`src/rtl/mill_mod_pkg.sv`:
```
// Shared types and constants for the Modified Miller receiver.
package mill_mod_pkg;

    typedef enum logic [1:0] {
        SLOT_X,
        SLOT_Y,
        SLOT_Z
    } slot_e;

    typedef enum logic {
        IDLE,
        RX
    } state_e;

    localparam logic [1:0] RATE_106 = 2'd0;
    localparam logic [1:0] RATE_212 = 2'd1;
    localparam logic [1:0] RATE_424 = 2'd2;
    localparam logic [1:0] RATE_848 = 2'd3;

    localparam int ETU_BASE_DEF = 32;

endpackage

```
`src/rtl/mill_etu_cnt.sv`:
```
// ETU position counter: hold-at-zero, realign load, and wrap at etu-1.
module mill_etu_cnt #(
    parameter int CNT_W = 6
) (
    input  logic             clk,
    input  logic             rst,
    input  logic             clr,
    input  logic             load,
    input  logic [CNT_W-1:0] load_val,
    input  logic [CNT_W-1:0] etu,
    output logic [CNT_W-1:0] cnt,
    output logic             wrap
);

    localparam logic [CNT_W-1:0] ONE = CNT_W'(1);

    assign wrap = (cnt == etu - ONE);

    always_ff @(posedge clk) begin
        if (rst) begin
            cnt <= '0;
        end else if (clr) begin
            cnt <= '0;
        end else if (load) begin
            cnt <= load_val;
        end else if (wrap) begin
            cnt <= '0;
        end else begin
            cnt <= cnt + ONE;
        end
    end

endmodule

```
`src/rtl/miller_mod_rx.sv`:
```
// Modified Miller (ISO 14443-A PCD->PICC) decoder: pause timing -> X/Y/Z slots -> NRZ bits.
// state | meaning
// IDLE  | waiting for SOF pause; counter held at 0, rate follows in_rate
// RX    | frame in progress; slots classified at each slot end
module miller_mod_rx
    import mill_mod_pkg::*;
#(
    parameter int ETU_BASE = ETU_BASE_DEF,
    parameter int CNT_W    = 6,
    parameter int TOL      = 2,
    parameter int NBITS_W  = 12
) (
    input  logic               clk,
    input  logic               in_PoR,
    input  logic               in_pause,
    input  logic [1:0]         in_rate,
    output logic               out_data,
    output logic               out_valid,
    output logic               out_sof,
    output logic               out_eof,
    output logic               out_err,
    output logic [NBITS_W-1:0] out_nbits
);

    localparam logic [CNT_W-1:0] ONE   = CNT_W'(1);
    localparam logic [CNT_W-1:0] ETU_V = CNT_W'(ETU_BASE);
    localparam logic [CNT_W-1:0] TOL_V = CNT_W'(TOL);

    state_e           state_q, state_n;
    slot_e            prev_q, prev_n, cls;
    logic             hold_q, hold_n, hold_v_q, hold_v_n;
    logic             pz_q, pz_n, px_q, px_n, first_q, first_n;
    logic [1:0]       rate_q;
    logic             pause_q;
    logic [CNT_W-1:0] run_q;
    logic             emit_n, sof_n, eof_n, err_n;
    logic             cnt_clr, cnt_load;
    logic [CNT_W-1:0] cnt_val, cnt, etu, half, tol;
    logic             wrap, pstart, long_pause;
    logic             z_early, z_late, x_hit, bad_pos, dup, slot_end;

    assign etu  = ETU_V >> rate_q;
    assign half = etu >> 1;
    assign tol  = TOL_V >> rate_q;

    assign pstart     = in_pause & ~pause_q;
    assign long_pause = in_pause && (run_q == etu - ONE);

    // A late pause belongs to the next slot and closes the current one early.
    assign z_late   = pstart && (cnt >= etu - tol);
    assign z_early  = pstart && !z_late && (cnt <= tol);
    assign x_hit    = pstart && !z_late && !z_early && (cnt >= half - tol) && (cnt <= half + tol);
    assign bad_pos  = pstart && !(z_early || z_late || x_hit);
    assign dup      = (z_early || x_hit) && (pz_q || px_q);
    assign slot_end = wrap || z_late;
    assign cls      = px_q ? SLOT_X : (pz_q ? SLOT_Z : SLOT_Y);

    mill_etu_cnt #(.CNT_W(CNT_W)) u_etu_cnt (
        .clk      (clk),
        .rst      (in_PoR),
        .clr      (cnt_clr),
        .load     (cnt_load),
        .load_val (cnt_val),
        .etu      (etu),
        .cnt      (cnt),
        .wrap     (wrap)
    );

    always_comb begin
        state_n  = state_q;
        prev_n   = prev_q;
        hold_n   = hold_q;
        hold_v_n = hold_v_q;
        pz_n     = pz_q;
        px_n     = px_q;
        first_n  = first_q;
        emit_n   = 1'b0;
        sof_n    = 1'b0;
        eof_n    = 1'b0;
        err_n    = 1'b0;
        cnt_clr  = 1'b0;
        cnt_load = 1'b0;
        cnt_val  = '0;
        case (state_q)
            IDLE: begin
                cnt_clr = 1'b1;
                if (pstart) begin
                    sof_n    = 1'b1;
                    state_n  = RX;
                    cnt_clr  = 1'b0;
                    cnt_load = 1'b1;
                    cnt_val  = ONE;
                    prev_n   = SLOT_Z;
                    hold_n   = 1'b0;
                    hold_v_n = 1'b0;
                    pz_n     = 1'b1;
                    px_n     = 1'b0;
                    first_n  = 1'b1;
                end
            end
            RX: begin
                if (long_pause || bad_pos || dup) begin
                    err_n    = 1'b1;
                    state_n  = IDLE;
                    cnt_clr  = 1'b1;
                    hold_v_n = 1'b0;
                end else begin
                    // The pause cycle itself becomes count 0 (Z) or count half (X).
                    if (z_early) begin
                        pz_n     = 1'b1;
                        cnt_load = 1'b1;
                        cnt_val  = ONE;
                    end
                    if (x_hit) begin
                        px_n     = 1'b1;
                        cnt_load = 1'b1;
                        cnt_val  = half + ONE;
                    end
                    if (slot_end) begin
                        pz_n    = z_late;
                        px_n    = 1'b0;
                        first_n = 1'b0;
                        if (z_late) begin
                            cnt_load = 1'b1;
                            cnt_val  = ONE;
                        end
                        // The SOF slot is already accounted for by prev = Z.
                        if (!first_q) begin
                            prev_n = cls;
                            case (cls)
                                SLOT_X: begin
                                    emit_n   = hold_v_q;
                                    hold_n   = 1'b1;
                                    hold_v_n = 1'b1;
                                end
                                SLOT_Z: begin
                                    if (prev_q == SLOT_X) begin
                                        err_n    = 1'b1;
                                        state_n  = IDLE;
                                        cnt_clr  = 1'b1;
                                        hold_v_n = 1'b0;
                                    end else begin
                                        emit_n   = hold_v_q;
                                        hold_n   = 1'b0;
                                        hold_v_n = 1'b1;
                                    end
                                end
                                default: begin
                                    if (prev_q == SLOT_X) begin
                                        emit_n   = hold_v_q;
                                        hold_n   = 1'b0;
                                        hold_v_n = 1'b1;
                                    end else begin
                                        eof_n    = 1'b1;
                                        state_n  = IDLE;
                                        cnt_clr  = 1'b1;
                                        hold_v_n = 1'b0;
                                    end
                                end
                            endcase
                        end
                    end
                end
            end
            default: state_n = IDLE;
        endcase
    end

    always_ff @(posedge clk) begin
        if (in_PoR) begin
            state_q   <= IDLE;
            prev_q    <= SLOT_Z;
            hold_q    <= 1'b0;
            hold_v_q  <= 1'b0;
            pz_q      <= 1'b0;
            px_q      <= 1'b0;
            first_q   <= 1'b0;
            rate_q    <= RATE_106;
            pause_q   <= 1'b0;
            run_q     <= '0;
            out_data  <= 1'b0;
            out_valid <= 1'b0;
            out_sof   <= 1'b0;
            out_eof   <= 1'b0;
            out_err   <= 1'b0;
            out_nbits <= '0;
        end else begin
            state_q   <= state_n;
            prev_q    <= prev_n;
            hold_q    <= hold_n;
            hold_v_q  <= hold_v_n;
            pz_q      <= pz_n;
            px_q      <= px_n;
            first_q   <= first_n;
            pause_q   <= in_pause;
            if (!in_pause) begin
                run_q <= '0;
            end else if (run_q != '1) begin
                run_q <= run_q + ONE;
            end
            if (state_q == IDLE) begin
                rate_q <= in_rate;
            end
            out_valid <= emit_n;
            if (emit_n) begin
                out_data <= hold_q;
            end
            out_sof <= sof_n;
            out_eof <= eof_n;
            out_err <= err_n;
            if (sof_n) begin
                out_nbits <= '0;
            end else if (emit_n && (out_nbits != '1)) begin
                out_nbits <= out_nbits + NBITS_W'(1);
            end
        end
    end

endmodule

```
`config.mk`:
```
export PLATFORM = ihp-sg13g2
export DESIGN_NAME = miller_mod_rx
export DESIGN_NICKNAME = d
export VERILOG_FILES = /design/src/rtl/mill_mod_pkg.sv /design/src/rtl/mill_etu_cnt.sv /design/src/rtl/miller_mod_rx.sv
export SDC_FILE = /design/constraint.sdc
export NUM_CORES = 1
export LEC_CHECK = 0
export ABC_CLOCK_PERIOD_IN_PS = 1650
export BUFFER_PORTS_ARGS = -buffer_cell sg13g2_buf_2
export CORE_MARGIN = 18
export CORE_UTILIZATION = 40
export DETAILED_ROUTE_END_ITERATION = 12
export GPL_ROUTABILITY_DRIVEN = 0
export PLACE_DENSITY_LB_ADDON = 0.15
export SYNTH_ARGS = -nofsm -noshare
export SYNTH_HDL_FRONTEND = slang
export SYNTH_SLANG_ARGS = --single-unit
```
`constraint.sdc`:
```
create_clock -name clk -period 1.65 [get_ports clk]
set_clock_uncertainty 0.05 [all_clocks]
set_input_delay 0.165 -clock clk [delete_from_list [all_inputs] [get_ports clk]]
set_output_delay 0.165 -clock clk [all_outputs]
set_load 0.02 [all_outputs]
```
Word level (Yosys, flattened, before mapping)
Index checks and enable logic that the tools add are counted.
{"block": "classes", "shifts": 2, "addsub": 8, "bitwise": 5, "order_cmp": 4, "n_reduce_logical": 33, "eq_ne": 15, "mux": 72}
{"operator": "$mux W1", "n": 46}
{"operator": "$mux W6", "n": 6}
{"operator": "$pmux W1 S2", "n": 12}
{"operator": "$add A12 B1 Y12 const B", "n": 1}
{"operator": "$add A6 B1 Y6 const B", "n": 2}
{"operator": "$eq A6 B6 Y1", "n": 2}
{"operator": "$ge A6 B6 Y1", "n": 2}
{"operator": "$le A6 B6 Y1", "n": 2}
{"operator": "$mux W2", "n": 6}
{"operator": "$ne A12 B12 Y1 const B", "n": 1}
{"operator": "$pmux W6 S2", "n": 1}
{"operator": "$reduce_and A3 Y1", "n": 4}
{"operator": "$logic_and A1 B1 Y1", "n": 10}
{"operator": "$ne A3 B1 Y1 const B", "n": 3}
{"operator": "$reduce_or A2 Y1", "n": 4}
{"operator": "$logic_or A1 B1 Y1", "n": 7}
{"operator": "$reduce_or A7 Y1", "n": 1}
{"operator": "$add A5 B1 Y6 const B", "n": 1}
{"operator": "$add A5 B6 Y6", "n": 1}
{"operator": "$ne A2 B2 Y1 const B", "n": 3}
{"operator": "$ne A6 B6 Y1 const B", "n": 1}
{"operator": "$reduce_and A6 Y1", "n": 1}
{"operator": "$shr A2 B2 Y6 const A", "n": 1}
{"operator": "$shr A6 B2 Y6 const A", "n": 1}
{"operator": "other kinds (14)", "n": 20}
{"block": "totals", "out_inout_bits": 17, "ff_bits": 40, "elab_cells": 156, "input_bits": 5}

Depth between registers and ports, before layout
Gate-level depths: netlist of run 1.
{"block": "depth", "ltp_word": 19, "depth_mapped": 10, "mapped_depth_nobuf": 7}

Modules after synthesis
From an unflattened synthesis of run 1, not the netlist that was laid out.
{"block": "hier_totals", "cells_unflattened": 327, "hier_area_um2": 4791.5}
{"mod": "miller_mod_rx", "instances": 1, "cells_each": 261, "seq_area_each_um2": 1665.6, "area_per_inst_um2": 3871.9}
{"mod": "mill_etu_cnt", "instances": 1, "cells_each": 66, "seq_area_each_um2": 293.9, "area_per_inst_um2": 919.6}

Least setup slack after synthesis of run 1
OpenSTA, ideal clock, no wires.
{"block": "synth_path", "path_type": "reg2reg", "startpoint": "reg u_etu_cnt.cnt[2]", "endpoint": "reg out_nbits[9]", "n_path_buf": 3, "slack_ns": 0.159, "stages_incl_launch_ff": 11, "arrival_time_ns": 1.315, "period_less_slack_ns": 1.491, "setup_ns": 0.126, "required_time_ns": 1.474, "path_cell_list": "dfrbpq_1 buf_8 a21o_1 a221oi_1 o21ai_1 a21oi_2 a221oi_1 buf_2 buf_2 a21o_1 a21oi_1"}
{"block": "synth_via", "elab_chain_cells": 17, "word_cells_on_any_way": 26, "cone_classes": "order compare (4); eq/ne (1); mux (3); reduce/logical (18)"}
{"item": "start, declared", "line_no": "mill_etu_cnt.sv:11", "text": "output logic [CNT_W-1:0] cnt,"}
{"item": "start signal, assigned", "line_no": "mill_etu_cnt.sv:25", "text": "cnt <= load_val;"}
{"item": "start signal, assigned", "line_no": "mill_etu_cnt.sv:29", "text": "cnt <= cnt + ONE;"}
{"item": "$ge A6 B6 Y1", "line_no": "miller_mod_rx.sv:50", "text": "assign z_late = pstart && (cnt >= etu - tol);"}
{"item": "$logic_and A1 B1 Y1", "line_no": "miller_mod_rx.sv:50"}
{"item": "$logic_not A1 Y1", "line_no": "miller_mod_rx.sv:51, miller_mod_rx.sv:52"}
{"item": "$logic_and A1 B1 Y1", "line_no": "miller_mod_rx.sv:51, miller_mod_rx.sv:52"}
{"item": "$logic_and A1 B1 Y1", "line_no": "miller_mod_rx.sv:51", "text": "assign z_early = pstart && !z_late && (cnt <= tol);"}
{"item": "$logic_not A1 Y1", "line_no": "miller_mod_rx.sv:52", "text": "assign x_hit = pstart && !z_late && !z_early && (cnt >= half - tol) && (cnt <= half + tol);"}
{"item": "$logic_and A1 B1 Y1 (3 in series)", "line_no": "miller_mod_rx.sv:52"}
{"item": "$logic_or A1 B1 Y1", "line_no": "miller_mod_rx.sv:53", "text": "assign bad_pos = pstart && !(z_early || z_late || x_hit);"}
{"item": "$logic_not A1 Y1", "line_no": "miller_mod_rx.sv:53"}
{"item": "$logic_and A1 B1 Y1", "line_no": "miller_mod_rx.sv:53"}
{"item": "$logic_or A1 B1 Y1 (2 in series)", "line_no": "miller_mod_rx.sv:102", "text": "if (long_pause || bad_pos || dup) begin"}
{"item": "$mux W1 *", "line_no": "miller_mod_rx.sv:102"}
{"item": "$mux W1 *", "line_no": "miller_mod_rx.sv:84", "text": "case (state_q)"}
{"item": "$logic_and A1 B1 Y1 *", "line_no": "miller_mod_rx.sv:213", "text": "end else if (emit_n && (out_nbits != '1)) begin"}
{"item": "end signal, assigned", "line_no": "miller_mod_rx.sv:214", "text": "out_nbits <= out_nbits + NBITS_W'(1);"}
{"item": "end, declared", "line_no": "miller_mod_rx.sv:22", "text": "output logic [NBITS_W-1:0] out_nbits"}
Mark *: on every way between the ends. The rest lies on a longest branch, timed or not.
A chain may end at the register's enable or synchronous reset.

Final worst setup path of run 1
{"block": "layout_path", "startpoint": "reg rate_q[1]", "endpoint": "reg out_nbits[3]"}
{"block": "layout_via", "elab_chain_cells": 19, "word_cells_on_any_way": 34, "cone_classes": "add/sub (4); order compare (4); eq/ne (2); shift (2); mux (3); reduce/logical (19)"}
{"item": "start, declared", "line_no": "miller_mod_rx.sv:33", "text": "logic [1:0] rate_q;"}
{"item": "start signal, assigned", "line_no": "miller_mod_rx.sv:202", "text": "rate_q <= in_rate;"}
{"item": "$shr A6 B2 Y6 / $shr A2 B2 Y6 (equally long branches)", "line_no": "miller_mod_rx.sv:42, miller_mod_rx.sv:44"}
{"item": "$sub A6 B6 Y6", "line_no": "miller_mod_rx.sv:50"}
{"item": "$ge A6 B6 Y1", "line_no": "miller_mod_rx.sv:50"}
{"item": "$logic_and A1 B1 Y1", "line_no": "miller_mod_rx.sv:50"}
{"item": "$logic_not A1 Y1", "line_no": "miller_mod_rx.sv:51, miller_mod_rx.sv:52"}
{"item": "$logic_and A1 B1 Y1", "line_no": "miller_mod_rx.sv:51, miller_mod_rx.sv:52"}
{"item": "$logic_and A1 B1 Y1", "line_no": "miller_mod_rx.sv:51"}
{"item": "$logic_not A1 Y1", "line_no": "miller_mod_rx.sv:52"}
{"item": "$logic_and A1 B1 Y1 (3 in series)", "line_no": "miller_mod_rx.sv:52"}
{"item": "$logic_or A1 B1 Y1", "line_no": "miller_mod_rx.sv:53"}
{"item": "$logic_not A1 Y1", "line_no": "miller_mod_rx.sv:53"}
{"item": "$logic_and A1 B1 Y1", "line_no": "miller_mod_rx.sv:53"}
{"item": "$logic_or A1 B1 Y1 (2 in series)", "line_no": "miller_mod_rx.sv:102"}
{"item": "$mux W1 *", "line_no": "miller_mod_rx.sv:102"}
{"item": "$mux W1 *", "line_no": "miller_mod_rx.sv:84"}
{"item": "$logic_and A1 B1 Y1 *", "line_no": "miller_mod_rx.sv:213"}
Marked as above.

==> results of run 1 <==
==> layer usage <==
metal | vias to the layer above | GRT usage (%) | share of wire, %
Metal1 | 1349 | - | -
Metal2 | 1089 | 14.9 | 53
Metal3 | 41 | 9.89 | 45
Metal4 | 2 | 0 | 2.2
Metal5 | - | 0 | 0.26
==> worst max path at each step <==
| stage | to | startpoint | cells past startpoint | slack [ps] |
|---|---|---|---|---|
| after floorplan | out_nbits[9] | u_etu_cnt.cnt[2] | 10 | 160 |
| after global placement | out_nbits[5] | rate_q[1] | 10 | 6 |
| after detailed placement | out_nbits[2] | rate_q[1] | 10 | -10 |
| after CTS | out_nbits[2] | u_etu_cnt.cnt[3] | 10 | 2 |
| after global routing | u_etu_cnt.cnt[4] | rate_q[1] | 10 | -40 |
| final | out_nbits[3] | rate_q[1] | 10 | 50 |
==> cells in the mapped netlist (all sizes together) <==
| master | number |
|---|---|
| dfrbpq | 40 |
| a21oi | 35 |
| nor2 | 30 |
| nand2 | 25 |
| o21ai | 23 |
| nand3 | 22 |
| inv | 21 |
| a21o | 17 |
| and2 | 15 |
| buf | 13 |
| a221oi | 11 |
| nor3 | 11 |
| nor2b | 10 |
| and3 | 9 |
| a22oi | 5 |
| and4 | 5 |
| nand4 | 4 |
| nor4 | 4 |
| xnor2 | 4 |
| xor2 | 4 |
| nand2b | 3 |
| or3 | 3 |
| mux2 | 2 |
| or2 | 2 |
| nand3b | 1 |
| tiehi | 1 |
==> power groups by stage <==
| stage | clock network (mW) | logic [mW] | registers (mW) |
|---|---|---|---|
| CTS | 0.430 | 0.133 | 1.34 |
| global route | 0.471 | 0.164 | 1.35 |
| detailed placement | 0 | 0.133 | 1.36 |
| global placement | 0 | 0.133 | 1.36 |
| floorplan | 0 | 0.0934 | 1.35 |
| finish | 0.409 | 0.148 | 1.34 |
==> worst max-delay path: cells and delay by family, from the launching register on <==
kind	cells	cell delay, ps
AOI/OAI and AO/OA	6	690
and+or+nand+nor	1	160
buffers and inverters	3	330
DFF	1	240
==> what timing repair did <==
action / CTS / global route
pin swaps: 0 / 13
gates resized for setup: 3 / 24
endpoints found under the hold margin: 0 / 0
endpoints found under the setup margin: 13 / 25
setup buffers: 0 / 21
==> registers in the layout (all words and copies together), names as in the netlist, 2 cells and up <==
register,cells
prev_q,2
u_etu_cnt.cnt,6
run_q,6
rate_q,2
out_nbits,12
==> per-stage QoR <==
stage | worst slack [ps] | hold slack (ps) | cell area (µm²) | util [%] | TNS, ps
after global placement | 6.49 | 234 | 5310 | 46.5 | 0
final | 54.3 | 61.9 | 5710 | 50.0 | 0
after floorplan | 159 | 220 | 4970 | - | 0
after global routing | -39.7 | 39.4 | 5710 | 50.0 | -159
after detailed placement | -12.0 | 238 | 5310 | 46.5 | -21.4
after CTS | 2.27 | 46.8 | 5450 | 47.7 | 0
==> layout make-up <==
class | count | area, µm² | share of cell area [%]
multi-input cells | 245 | 2470 | 43.3
inverters | 21 | 116 | 2.03
repair buffers | 78 | 729 | 12.8
flip-flops and latches | 40 | 1970 | 34.5
clock buffers | 9 | 131 | 2.29
tie cells | 40 | 290 | 5.08
==> cell families (layout without fill, tap and decap cells) <==
kind of cell    count (synthesis)  in the layout
compound gates                 91             91
xor+xnor                        8              8
buf+inv                        34            108
flops                          40             40
mux                             2              2
other cells                     1             40
simple gates                  144            144
==> flow_summary.toml, run 1 <==
[status]
status = "finished clean"

[power]
p_clk_share_pct = 21.5
pwr-share-seq_pct = 70.7
sw_frac_of_total_pct = 16.7
powerDensity_nw_per_um2 = 333
switching_power_uw = 318
power.total_mw = 1.90
p_leak_nw = 376
power_frac_comb_pct = 7.8
power.internal_mw = 1.58
ir_worst_vdd_mv = 2.45

[synth]
synth_warnings = 1
yosysTopAreaCell = "dfrbpq_1"
synthCells = 320
synth.avg_cell_area_um2 = 14.7
synth_comb_area_leader = "simple AND/OR/NAND/NOR gates"
synthMuxAreaShare_pct = 0.774
synth_compound_area_share_pct = 20.6
synth_seq_cells = 40
synth_area_leaders = "dfrbpq_1 42%, a21oi_1 6.4%, a21o_1 4.6%"
yosys.area_share.simple_pct = 27.9
ys_types = 32
synth-seq-area-share_pct = 41.8
yosys.area.top_type_share_pct = 41.8
synth_area_um2 = 4690
synthXorXnorAreaFrac_pct = 2.48

[placed_design]
dpl.hpwl_um = 6870
dp.cells = 403
portBuffers = 21

[clock_network]
insertion_delay_ps = 230
cts_hold_buf = 0
cts_made_buffers = 9
cts_tree = "built"
clock_sink_count = 40
cts_buffer_depth = 2
root_buffer = "buf_4"
htree_levels = 3
clkSlewWorstSetupHoldPaths_ps = 40

[final_layout]
drive_gt1_share_pct = 16.4
final_common_cell = "tiehi"
area_growth_pct = 21.7
antenna_cells = 0
nNetsFinal = 440
finalNonFillerCells = 433
final_cell_mix = "40 x tiehi, 39 x buf_1, 34 x dfrbpq_1, 32 x buf_2, 29 x a21oi_1"
fillers = 707

[min_path]
min_from = "in_rate[0]"
hold_path.class = "in -> reg"
hold_end = "rate_q[0]"
whs_path_depth = 3

[global_routing]
antenna_found_initial = 0
grt-ovfl-total = 0
grt_pass1_wl_um = 14600
grt_usage_pct = 6.04
grt_pass1_vias = 2488
grt_max_degree = 9

[setup_path]
crit_slowest_cell = "dfrbpq_2"
rr_worst_depth = 10
path_cells = "buf_1 > or3_1 > a21oi_1 > o21ai_1 > a21oi_2 > a221oi_1 > buf_4 > buf_8 > a21o_1 > a21oi_1"
cp_max_fo = 8
crit_type = "reg -> reg"
crit_path_frequent_cell = "a21oi_1"
cp-start-kind = "flop"
worstReg2RegStart = "rate_q[1]"
cp.arrival_ps = 1650
critPathRequiredTime_ps = 1700
max_stage_delay_ps = 240
r2r-end = "out_nbits[3]"
end_kind = "flop"
ff2ff_setup_slack_ps = 50

[route]
drc = 0
metal4WireLength_um = 196
dr_wl_metal3_um = 4070
drt-initial-drc-count = 221
ant_nets = 0
vias = 2481
wl_per_cell_um = 21.0
dr.pass1.iters = 4
wl_metal2_um = 4800
totalWireLength_um = 9090
vias_per_cell = 5.73

[timing]
slew_headroom_pct = 91.2
min_period_ps = 1600
tightest_slew_ps = 221
drv_slew = 0
fin_crit_sh_pct = 96.7
rsz0062_at_grt = "true"
hold_violations = 0
setup_viol = 0
drv_fanout = 0
fmax_ghz = 0.627

[die]
row_count = 28
core_area_um2 = 11400
die_area_um2 = 20800
initial_core_util_pct = 41.0
die_h_um = 144
nWellTaps = 0
die_w_um = 144
pin_count = 22

[flow_run]
cap_violations = 0
(Power assumes the default switching activity.)
==> run 2, diff against run 1 <==
- BUFFER_PORTS_ARGS: -buffer_cell sg13g2_buf_2 -> -buffer_cell sg13g2_buf_1
==> run 2 against run 1 <==
Total power is 0.41% higher. Cell count down 0.69%. Setup slack lost 17 ps. Clock power up 4%. Core utilization shrank 0.89 points. Combinational power shrank 5%. Flip-flop and latch count unchanged. Critical path type unchanged.
==> flow_summary.toml, run 2 (synthesis results as in run 1) <==
[power]
ir_worst_vdd_mv = 2.80
p_leak_nw = 381
power.total_mw = 1.91
powerDensity_nw_per_um2 = 340

[min_path]
hold_path.class = "in -> reg"
whs_path_depth = 3

[clock_network]
cts_tree = "built"
cts_made_buffers = 9
clkSlewWorstSetupHoldPaths_ps = 50
clock_sink_count = 40
cts_hold_buf = 0
insertion_delay_ps = 230
root_buffer = "buf_4"
cts_buffer_depth = 2
htree_levels = 3

[route]
drt-initial-drc-count = 189
wl_per_cell_um = 20.9
vias = 2532
vias_per_cell = 5.89
ant_nets = 0
totalWireLength_um = 8990
drc = 0
dr.pass1.iters = 4

[setup_path]
critPathRequiredTime_ps = 1700
crit_type = "reg -> reg"
rr_worst_depth = 11
ff2ff_setup_slack_ps = 40
cp_max_fo = 8
cp.arrival_ps = 1660
crit_slowest_cell = "dfrbpq_2"
max_stage_delay_ps = 230
path_cells = "buf_8 > a21o_1 > o21ai_1 > a21oi_1 > o21ai_1 > buf_2 > a221oi_1 > buf_2 > buf_1 > nand3_1 > a21oi_1"
end_kind = "flop"
cp-start-kind = "flop"

[final_layout]
final_cell_mix = "63 x buf_1, 40 x tiehi, 34 x dfrbpq_1, 32 x a21oi_1, 27 x nor2_1"
top_register = "out_nbits"
ff_latch_area_um2 = 1970
multi_input_area_um2 = 2460
nNetsFinal = 437
antenna_cells = 0
largestRegisters = "out_nbits (12), run_q (6), u_etu_cnt.cnt (6)"
area_growth_pct = 19.6
final_common_cell = "buf_1"
drive_gt1_share_pct = 9.30
fillers = 703
finalNonFillerCells = 430
largest_reg_flops = 12

[timing]
holdWs_ps = 57.7
slew_headroom_pct = 85.4
tightest_slew_ps = 365
rsz0062_at_grt = "true"
fin_crit_sh_pct = 97.8
drv_fanout = 0
hold_violations = 0
min_period_ps = 1610
setup_viol = 0
drv_slew = 0
fmax_ghz = 0.620

[global_routing]
antenna_found_initial = 0
grt-ovfl-total = 0
grt_pass1_vias = 2473
grt_pass1_wl_um = 14600
grt_max_degree = 9
grt_usage_pct = 6.05

[placed_design]
portBuffers = 21
dp.cells = 398
dpl.hpwl_um = 6720

[die]
die_h_um = 144
pin_count = 22
die_area_um2 = 20800
core_area_um2 = 11400
row_count = 28
die_w_um = 144
initial_core_util_pct = 41.0
nWellTaps = 0

[flow_run]
cap_violations = 0

[status]
status = "finished clean"
[run 2: cell count changes in the layout (fill, tap and decap cells not counted), moves of 3 or more]
cell     previous run  this run
a21oi_1            29        32
nand2_1            21        25
buf_1              39        63
a21oi_2             6         3
nand2_2             4         0
buf_2              32         6
[run 2: area by class of cell]
type / count / share of cell area [%]
Sequential cell: 40 / 35.1
Timing Repair Buffer: 75 / 11.5
Multi-Input combinational cell: 245 / 43.8
Tie cell: 40 / 5.18
Clock buffer: 9 / 2.33
Inverter: 21 / 2.04
[run 2: worst max-delay path: cells and delay by family, from the launching register on]
kind                   cells  cell delay, ps
AOI/OAI and AO/OA          6             660
buffers and inverters      4             450
and+or+nand+nor            1              90
DFF                        1             230
[run 2: final timing paths]
check               to  startpoint
min          rate_q[1]  in_rate[1]
max           out_data   rate_q[1]
max reg2reg   out_data   rate_q[1]
min reg2reg   run_q[5]    run_q[5]
[run 2: per-layer routing]
| metal | track usage [%] | part of all wire (%) | wire length (µm) | vias up |
|---|---|---|---|---|
| Metal1 | - | - | - | 1343 |
| Metal2 | 15.5 | 51 | 4590 | 1121 |
| Metal3 | 9.47 | 45 | 4070 | 68 |
| Metal4 | 0 | 3.6 | 319 | 0 |
| Metal5 | 0 | 0 | 0 | - |
[run 2: what timing repair did]
action	in CTS	in global routing
setup buffers	2	21
endpoints found under the setup margin	10	24
gates resized for setup	3	22
pin swaps	0	17
[run 2: report_power, final]
group / internal [mW] / total, mW / switching (mW)
logic: 0.0513 / 0.141 / 0.0901
clock network: 0.200 / 0.424 / 0.224
registers: 1.33 / 1.34 / 0.0159
total: 1.58 / 1.91 / 0.330
[run 2: stage by stage]
step / area [µm²] / setup WS [ps] / TNS [ps] / utilization [%]
3_5_place_dp: 5200 / -53.0 / -182 / 45.5
3_3_place_gp: 5200 / -4.94 / -7.44 / 45.5
4_1_cts: 5360 / 12.7 / 0 / 46.9
2_1_floorplan: 4970 / 159 / 0 / -
5_1_grt: 5610 / -80.1 / -535 / 49.1
6_report: 5610 / 36.8 / 0 / 49.1
==> run 3, diff against run 2 <==
- CTS_BUF_LIST: not set -> sg13g2_buf_8
- MAX_ROUTING_LAYER: not set -> Metal4
==> run 3 against run 2 <==
Cell area up 2.4%. First-iteration DRC count down 9.0%. Clock-buffer cell count unchanged. Worst hold slack better by 67 ps. Total power up 12%. Critical endpoint is now out_nbits[7]. Largest power group unchanged.
==> flow_summary.toml, run 3 (synthesis results as in run 1) <==
[global_routing]
grt_max_degree = 9
grt-ovfl-total = 0
grt_usage_pct = 8.49
antenna_found_initial = 0
grt_pass1_vias = 2477
grt_pass1_wl_um = 14700

[route]
ant_nets = 0
drc = 0
totalWireLength_um = 9050
dr.pass1.iters = 4
drt-initial-drc-count = 172
vias_per_cell = 5.89
wl_metal2_um = 4390
wl_per_cell_um = 20.8
metal4WireLength_um = 550
vias = 2560
dr.max_layer_used = "Metal4"
dr_wl_metal3_um = 4110

[power]
ir_worst_vdd_mv = 3.10
p_leak_nw = 377
powerDensity_nw_per_um2 = 374

[die]
die_area_um2 = 20800
nWellTaps = 0
pin_count = 22
core_area_um2 = 11400
die_w_um = 144
die_h_um = 144
row_count = 28
initial_core_util_pct = 41.0

[setup_path]
cp-start-kind = "flop"
ff2ff_setup_slack_ps = 70
cp_max_fo = 6
path_cells = "buf_1 > and3_1 > a221oi_1 > o21ai_1 > a21oi_2 > a221oi_1 > buf_4 > buf_2 > nand3_1 > mux2_1"
r2r-end = "out_nbits[7]"
rr_worst_depth = 10
worstReg2RegStart = "rate_q[0]"
crit_path_frequent_cell = "a221oi_1"
crit_type = "reg -> reg"
max_stage_delay_ps = 210
cp.arrival_ps = 1590
crit_slowest_cell = "dfrbpq_2"
end_kind = "flop"
critPathRequiredTime_ps = 1660

[final_layout]
largest_reg_flops = 12
antenna_cells = 0
largestRegisters = "out_nbits (12), run_q (6), u_etu_cnt.cnt (6)"
final_cell_mix = "66 x buf_1, 40 x tiehi, 33 x dfrbpq_1, 31 x a21oi_1, 27 x nor2_1"
multi_input_area_um2 = 2460
top_register = "out_nbits"
ff_latch_area_um2 = 1970
final_common_cell = "buf_1"
nNetsFinal = 442
drive_gt1_share_pct = 10.1
area_growth_pct = 22.4
fillers = 688

[timing]
hold_violations = 0
tightest_slew_ps = 383
drv_slew = 0
drv_fanout = 0
final.setup.tns_ps = 0
fmax_ghz = 0.633
rsz0062_at_grt = "true"
fin_crit_sh_pct = 95.8
holdWs_ps = 125
slew_headroom_pct = 84.7
min_period_ps = 1580
setup_viol = 0

[clock_network]
htree_levels = 3
cts_buffer_depth = 2
root_buffer = "buf_8"
cts_made_buffers = 9
insertion_delay_ps = 170
cts_tree = "built"
clkSlewWorstSetupHoldPaths_ps = 30
clock_sink_count = 40

[placed_design]
dpl.hpwl_um = 6720
portBuffers = 21

[min_path]
min_from = "in_rate[1]"
hold_path.class = "in -> reg"
whs_path_depth = 3
hold_end = "rate_q[1]"

[status]
status = "finished clean"

[flow_run]
cap_violations = 0
-- run 3: per-layer routing --
metal	vias up	GRT usage [%]
Metal1	1358	-
Metal3	73	9.47
Metal4	0	0
Metal2	1129	15.7
Metal5	-	-
-- run 3: what timing repair did --
| action | in CTS | in global routing |
|---|---|---|
| resized for setup | 2 | 25 |
| pin swaps | 0 | 15 |
| setup buffers | 1 | 27 |
| gates cloned | 0 | 0 |
| endpoints found under the setup margin | 9 | 23 |
| hold buffers | 0 | 0 |
-- run 3: final cells by class --
class,count,share of cell area [%]
repair buffers,80,12.0
multi-input cells,245,42.9
tie cells,40,5.06
clock buffers,9,3.70
inverters,21,1.99
flip-flops and latches,40,34.4
-- run 3: worst max path at each step --
stage	from	endpoint	slack (ps)	depth (start not counted)
3_3_place_gp	rate_q[1]	out_nbits[2]	-5	10
6_report	rate_q[0]	out_nbits[7]	70	10
3_5_place_dp	rate_q[1]	out_nbits[1]	-50	10
2_1_floorplan	u_etu_cnt.cnt[2]	out_nbits[9]	160	10
5_1_grt	rate_q[1]	out_nbits[10]	-60	10
4_1_cts	u_etu_cnt.cnt[2]	out_nbits[1]	1	9
-- run 3: stage by stage --
| stage | cells | utilization [%] | setup slack [ps] | instance area (µm²) | total power [mW] |
|---|---|---|---|---|---|
| 5_1_grt | 435 | 50.2 | -57.6 | 5740 | 2.23 |
| 2_1_floorplan | 359 | - | 159 | 4970 | 1.45 |
| 6_report | 435 | 50.2 | 69.1 | 5740 | 2.14 |
| 3_5_place_dp | 398 | 45.5 | -53.0 | 5200 | 1.49 |
| 4_1_cts | 408 | 47.5 | 0.977 | 5430 | 2.15 |
| 3_3_place_gp | 398 | 45.5 | -4.94 | 5200 | 1.49 |
-- run 3: power breakdown --
part / internal, mW / switching (mW)
Sequential: 1.33 / 0.0161
Clock: 0.400 / 0.249
Combinational: 0.0547 / 0.0916
Total: 1.79 / 0.357
-- run 3: worst max-delay path, delay by kind of cell, from the launching register on --
family	cells	cell delay, ps
AO/OA/AOI/OAI	4	530
buffers and inverters	3	330
flip-flops	1	210
multiplexers	1	150
AND/OR/NAND/NOR	2	210
